--- src/rtl/mem_access_unit.sv ---
// Data-memory access unit between EX and WB: request/ready handshake to a
// variable-latency memory, pipeline stall while busy, and access fault flags.
module mem_access_unit #(
    parameter int DATA_W  = 32,
    parameter int TIMEOUT = 16
) (
    input  logic              clk,
    input  logic              rst,
    input  logic              ex_valid,
    input  logic              MemRead,
    input  logic              MemWrite,
    input  logic              MemtoReg,
    input  logic [DATA_W-1:0] alu_result,
    input  logic [DATA_W-1:0] store_data,
    output logic              stall,
    output logic [DATA_W-1:0] wb_data,
    output logic              wb_valid,
    output logic              mem_req,
    output logic              mem_we,
    output logic [DATA_W-1:0] mem_addr,
    output logic [DATA_W-1:0] mem_wdata,
    input  logic              mem_ready,
    input  logic [DATA_W-1:0] mem_rdata,
    output logic              err_misalign,
    output logic              err_illegal,
    output logic              err_timeout
);
    typedef enum logic [1:0] {IDLE, BUSY, DONE} accState;

    localparam logic [7:0] LAST_CNT = 8'(TIMEOUT - 1);

    accState           state, nextState;
    logic [7:0]        cnt;
    logic              toRegQ;
    logic [DATA_W-1:0] readReg;
    logic              acc, illegal, misalign, start, timeoutHit;

    assign acc        = ex_valid & (MemRead | MemWrite);
    assign illegal    = acc & MemRead & MemWrite;
    assign misalign   = acc & !illegal & (alu_result[1:0] != 2'b00);
    assign start      = acc & !illegal & !misalign;
    // A ready in the final waiting cycle beats the timeout.
    assign timeoutHit = (cnt == LAST_CNT) & !mem_ready;

    always_comb begin
        nextState = state;
        stall     = 1'b0;
        wb_valid  = 1'b0;
        wb_data   = '0;
        mem_req   = 1'b0;
        case (state)
            IDLE: begin
                if (start) begin
                    stall     = 1'b1;
                    nextState = BUSY;
                end else if (ex_valid && !acc) begin
                    wb_valid = 1'b1;
                    wb_data  = alu_result;
                end
            end
            BUSY: begin
                mem_req = 1'b1;
                stall   = 1'b1;
                if (mem_ready || timeoutHit) nextState = DONE;
            end
            DONE: begin
                wb_valid  = 1'b1;
                wb_data   = toRegQ ? readReg : alu_result;
                nextState = IDLE;
            end
            default: nextState = IDLE;
        endcase
    end

    always_ff @(posedge clk) begin
        if (rst) begin
            state        <= IDLE;
            cnt          <= '0;
            mem_addr     <= '0;
            mem_wdata    <= '0;
            mem_we       <= 1'b0;
            toRegQ       <= 1'b0;
            readReg      <= '0;
            err_misalign <= 1'b0;
            err_illegal  <= 1'b0;
            err_timeout  <= 1'b0;
        end else begin
            state        <= nextState;
            err_illegal  <= (state == IDLE) & illegal;
            err_misalign <= (state == IDLE) & misalign;
            err_timeout  <= (state == BUSY) & timeoutHit;
            case (state)
                IDLE: begin
                    if (start) begin
                        mem_addr  <= {alu_result[DATA_W-1:2], 2'b00};
                        mem_wdata <= store_data;
                        mem_we    <= MemWrite;
                        toRegQ    <= MemtoReg;
                        cnt       <= '0;
                    end
                end
                BUSY: begin
                    if (mem_ready) begin
                        readReg <= mem_we ? '0 : mem_rdata;
                        mem_we  <= 1'b0;
                        cnt     <= '0;
                    end else if (timeoutHit) begin
                        readReg <= '0;
                        mem_we  <= 1'b0;
                        cnt     <= '0;
                    end else begin
                        cnt <= cnt + 8'd1;
                    end
                end
                default: ;
            endcase
        end
    end
endmodule
--- config.mk ---
export PLATFORM = ihp-sg13g2
export DESIGN_NAME = mem_access_unit
export DESIGN_NICKNAME = d
export VERILOG_FILES = /design/src/rtl/mem_access_unit.sv
export SDC_FILE = /design/constraint.sdc
export NUM_CORES = 1
export LEC_CHECK = 0
export ABC_AREA = 1
export ABC_CLOCK_PERIOD_IN_PS = 1300
export BUFFER_PORTS_ARGS = -buffer_cell sg13g2_buf_2
export CAP_MARGIN = 15
export CORE_MARGIN = 25
export CORE_UTILIZATION = 51
export CTS_CLUSTER_DIAMETER = 40
export DETAILED_ROUTE_END_ITERATION = 8
export PLACE_DENSITY_LB_ADDON = 0.1
export SLEW_MARGIN = 20
export SYNTH_ARGS = -nofsm -noshare
export SYNTH_HDL_FRONTEND = slang
export SYNTH_SLANG_ARGS = --single-unit
--- constraint.sdc ---
create_clock -name clk -period 1.3 [get_ports clk]
set_input_delay 0.26 -clock clk [delete_from_list [all_inputs] [get_ports clk]]
set_output_delay 0.26 -clock clk [all_outputs]
set_load 0.05 [all_outputs]
==> reports/qor.txt <==
Status - finished with violations
Failing checks - fanout limit, setup timing
Area occupied by multi-input gates - 0.00359 mm2
Register area share after synthesis - 54.2%
Kind of critical path - register to output port
Antenna diodes - 0
Drt first-iter violations - 213
Commonest non-fill, non-tap cell in the layout - buf_2
Post-synthesis compound-gate area fraction - 15.9%
Number of clock sinks - 109
Remaining DRCs - 0
Pins over their fanout limit - 1
Non-Filler Instances - 1,048
CP arrival - 1.36 ns
Leak pwr - 403 nW
Antenna violations before repair - 0
Site row count - 36
Clock Power Share - 24.0%
# setup viols final - 33
XOR/XNOR Fraction of Synth Area - 0%
Starting Density - 52.4%
Via count - 5,267
Psw - 0.00131 W
Crit-path max cell delay - 0.21 ns
Vias/cell - 5.03
Vias in the first global route - 5,320
Largest net degree at the start of global routing - 17
Core area - 0.0188 mm2
All-Layer GR Usage - 9.00%
Worst vdd ir - 0.00987 V
Post-CTS Hold Fix Bufs - 0
CP Launch Type - register
Max Cap Violations - 0
CP most frequent cell - o21ai_1
Die H - 189 um
Tap cells - 0
Buf+Inv Stages, Crit Path - 5
Layout area overhead - 38.9%
Clock buffer count from CTS - 17
Layout cell share with drive strength beyond 1 - 30.0%
CTS Buffer Depth - 2
Final worst setup slack - -0.319 ns
Cell count after placement - 1,016
Mux contribution to synthesized area - 0%
Crit path time final - 1.62 ns
Placer congestion estimate - 0.570
Yosys reg bits - 109
1st-pass router iterations - 4
Cells on Worst Hold Path - 3
Final ANT Viol Nets - 0
Power Dens Cells - 525 mW/mm2
Largest family of logic cells by synthesized area - simple AND/OR/NAND/NOR gates
GRT overflow - 0
Smallest hold slack - 0.105 ns
Buffers on Ports - 203
Post-Syn Area per Cell - 14.7 um2
I/O pin count - 206
Max frequency - 618 MHz
CP Max Fanout - 8
Htree depth - 4
Slew @ Worst Pin - 0.200 ns
RSZ-0062 raised after global routing - yes
Per-cell routed wire length - 23.4 um
Fin util - 72.7%
Clock Skews - 0.00373 ns
Post-placement setup slack - -0.116 ns
CTS Root Buffer Type - buf_4
Design Power - 0.00718 W
CTS tree - done
Yosys warns - 1
Hold WC Path Type - input pin to register
Sw frac - 18.3%
Worst path cell trace - inv_2 > nor2_2 > inv_1 > o21ai_1 > buf_2 > buf_8 > nand2_2 > o21ai_1 > buf_4
Commonest cells after routing, fill and taps aside - buf_2 (184), inv_1 (110), tiehi (109), dfrbpq_1 (107), o21ai_1 (97)
DIE AREA - 0.0357 mm2
Fin crit share - 125%
Post-synthesis simple-gate area fraction - 19.4%
Die width - 189 um
Data required time of the worst path - 1.04 ns
Worst reg2reg path depth - 8
Worst path depth - 9
Top delay family on crit path - buffers and inverters
Internal - 0.00587 W
Clock latency on the worst-skew pair - 0.35 ns
Rel. slew slack - 92.0%
First-pass GRT wire length - 36.3 mm
CTS clk-pin slew, worst paths - 0.04 ns
Final Max Tran Viols - 0
Gate power share - 10.8%
Detailed Route WL - 24.5 mm
# fillers - 930
Fin nets - 1,150
Critical Path End Type - output port
Distinct cell type count after synthesis - 22
Critical path's slowest cell - dfrbpq_2
Reg power frac - 65.2%
Final hold viol count - 0
Register area - 0.00534 mm2
HPWL Detailed - 20.2 mm
Post-Syn Area - 0.00985 mm2
Syn Inst Count - 671
[metrics by stage]
step | setup TNS [ns] | area, um2
2_1_floorplan | 0 | 10600
3_3_place_gp | -2.41 | 12800
3_5_place_dp | -4.39 | 12800
4_1_cts | -9.28 | 13500
5_1_grt | -12.50 | 13700
6_report | -9.46 | 13700
[cell families after synthesis]
family          Yosys count
other cells               2
buf+inv                 153
compound gates          172
simple gates            235
flops                   109
[power groups by stage]
stage | registers [W] | logic (W) | clock network, W
after floorplan | 0.00486 | 0.000298 | 0
after global placement | 0.00473 | 0.000705 | 0
after detailed placement | 0.00473 | 0.000718 | 0
after CTS | 0.00468 | 0.000750 | 0.00178
after global routing | 0.00468 | 0.000840 | 0.00190
final | 0.00468 | 0.000776 | 0.00173
[path summary, 6_finish.rpt]
kind	start	endpoint	slack, ns
max	state[1]$_SDFFE_PP0P_	wb_data[23]	-0.32
min	ex_valid	err_illegal$_SDFF_PP0_	0.11
max reg2reg	cnt[0]$_SDFFE_PP0P_	readReg[19]$_SDFFE_PP0P_	0.11
min reg2reg	mem_wdata[15]$_SDFFE_PP0P_	mem_wdata[15]$_SDFFE_PP0P_	0.29
[per-layer routing]
metal   global-route usage [%]  wire length (um)  vias to the layer above
Metal3                    12.9              9750                       84
Metal5                       0                 5                        -
Metal1                       -                 -                     2824
Metal4                   0.210               475                        2
Metal2                    24.1             14300                     2357
[Yosys cell counts]
library cell / instances / area (um2)
buf_2: 20 / 181
nand2_2: 24 / 261
nand3_1: 21 / 191
inv_1: 108 / 588
a21oi_2: 1 / 14.5
buf_16: 1 / 45.4
tielo: 1 / 7.26
nor2_2: 2 / 21.8
buf_8: 2 / 47.2
dfrbpq_1: 109 / 5340
tiehi: 1 / 7.26
buf_1: 22 / 160
nand2_1: 114 / 827
nor4_1: 1 / 10.9
o21ai_1: 97 / 880
nand4_1: 2 / 21.8
nor2b_1: 20 / 181
nand2b_1: 4 / 36.3
a21oi_1: 74 / 671
nor3_2: 1 / 16.3
nor3_1: 3 / 27.2
nor2_1: 43 / 312
[final cells by class]
type	count	area share [%]
inverter	108	4.31
timing repair buffer	293	21.5
multi-input combinational	407	26.2
sequential	109	39.1
clock buffer	17	2.87
tie	111	5.89
clock inverter	3	0.119
[what timing repair did]
action,CTS,global route
resized for setup,56,23
endpoints found under the setup margin,34,56
pin swaps,4,4
setup buffers,6,7
[sequential cells by signal, summed over array words and instances, names as in the netlist]
register / cells
readReg: 32
err_timeout: 1
mem_addr: 30
mem_wdata: 32
state: 2
cnt: 8
toRegQ: 1
err_misalign: 1
err_illegal: 1
mem_we: 1
[worst reg2reg max path, stage by stage (launching register included)]
cell	delay (ns)
dfrbpq_1	0.22
nand2_2	0.08
nor3_2	0.11
nand2_2	0.12
a21oi_2	0.18
buf_1	0.20
nand2_1	0.08
nand2_1	0.05
nor2_1	0.03
(Power assumes the default switching activity.)
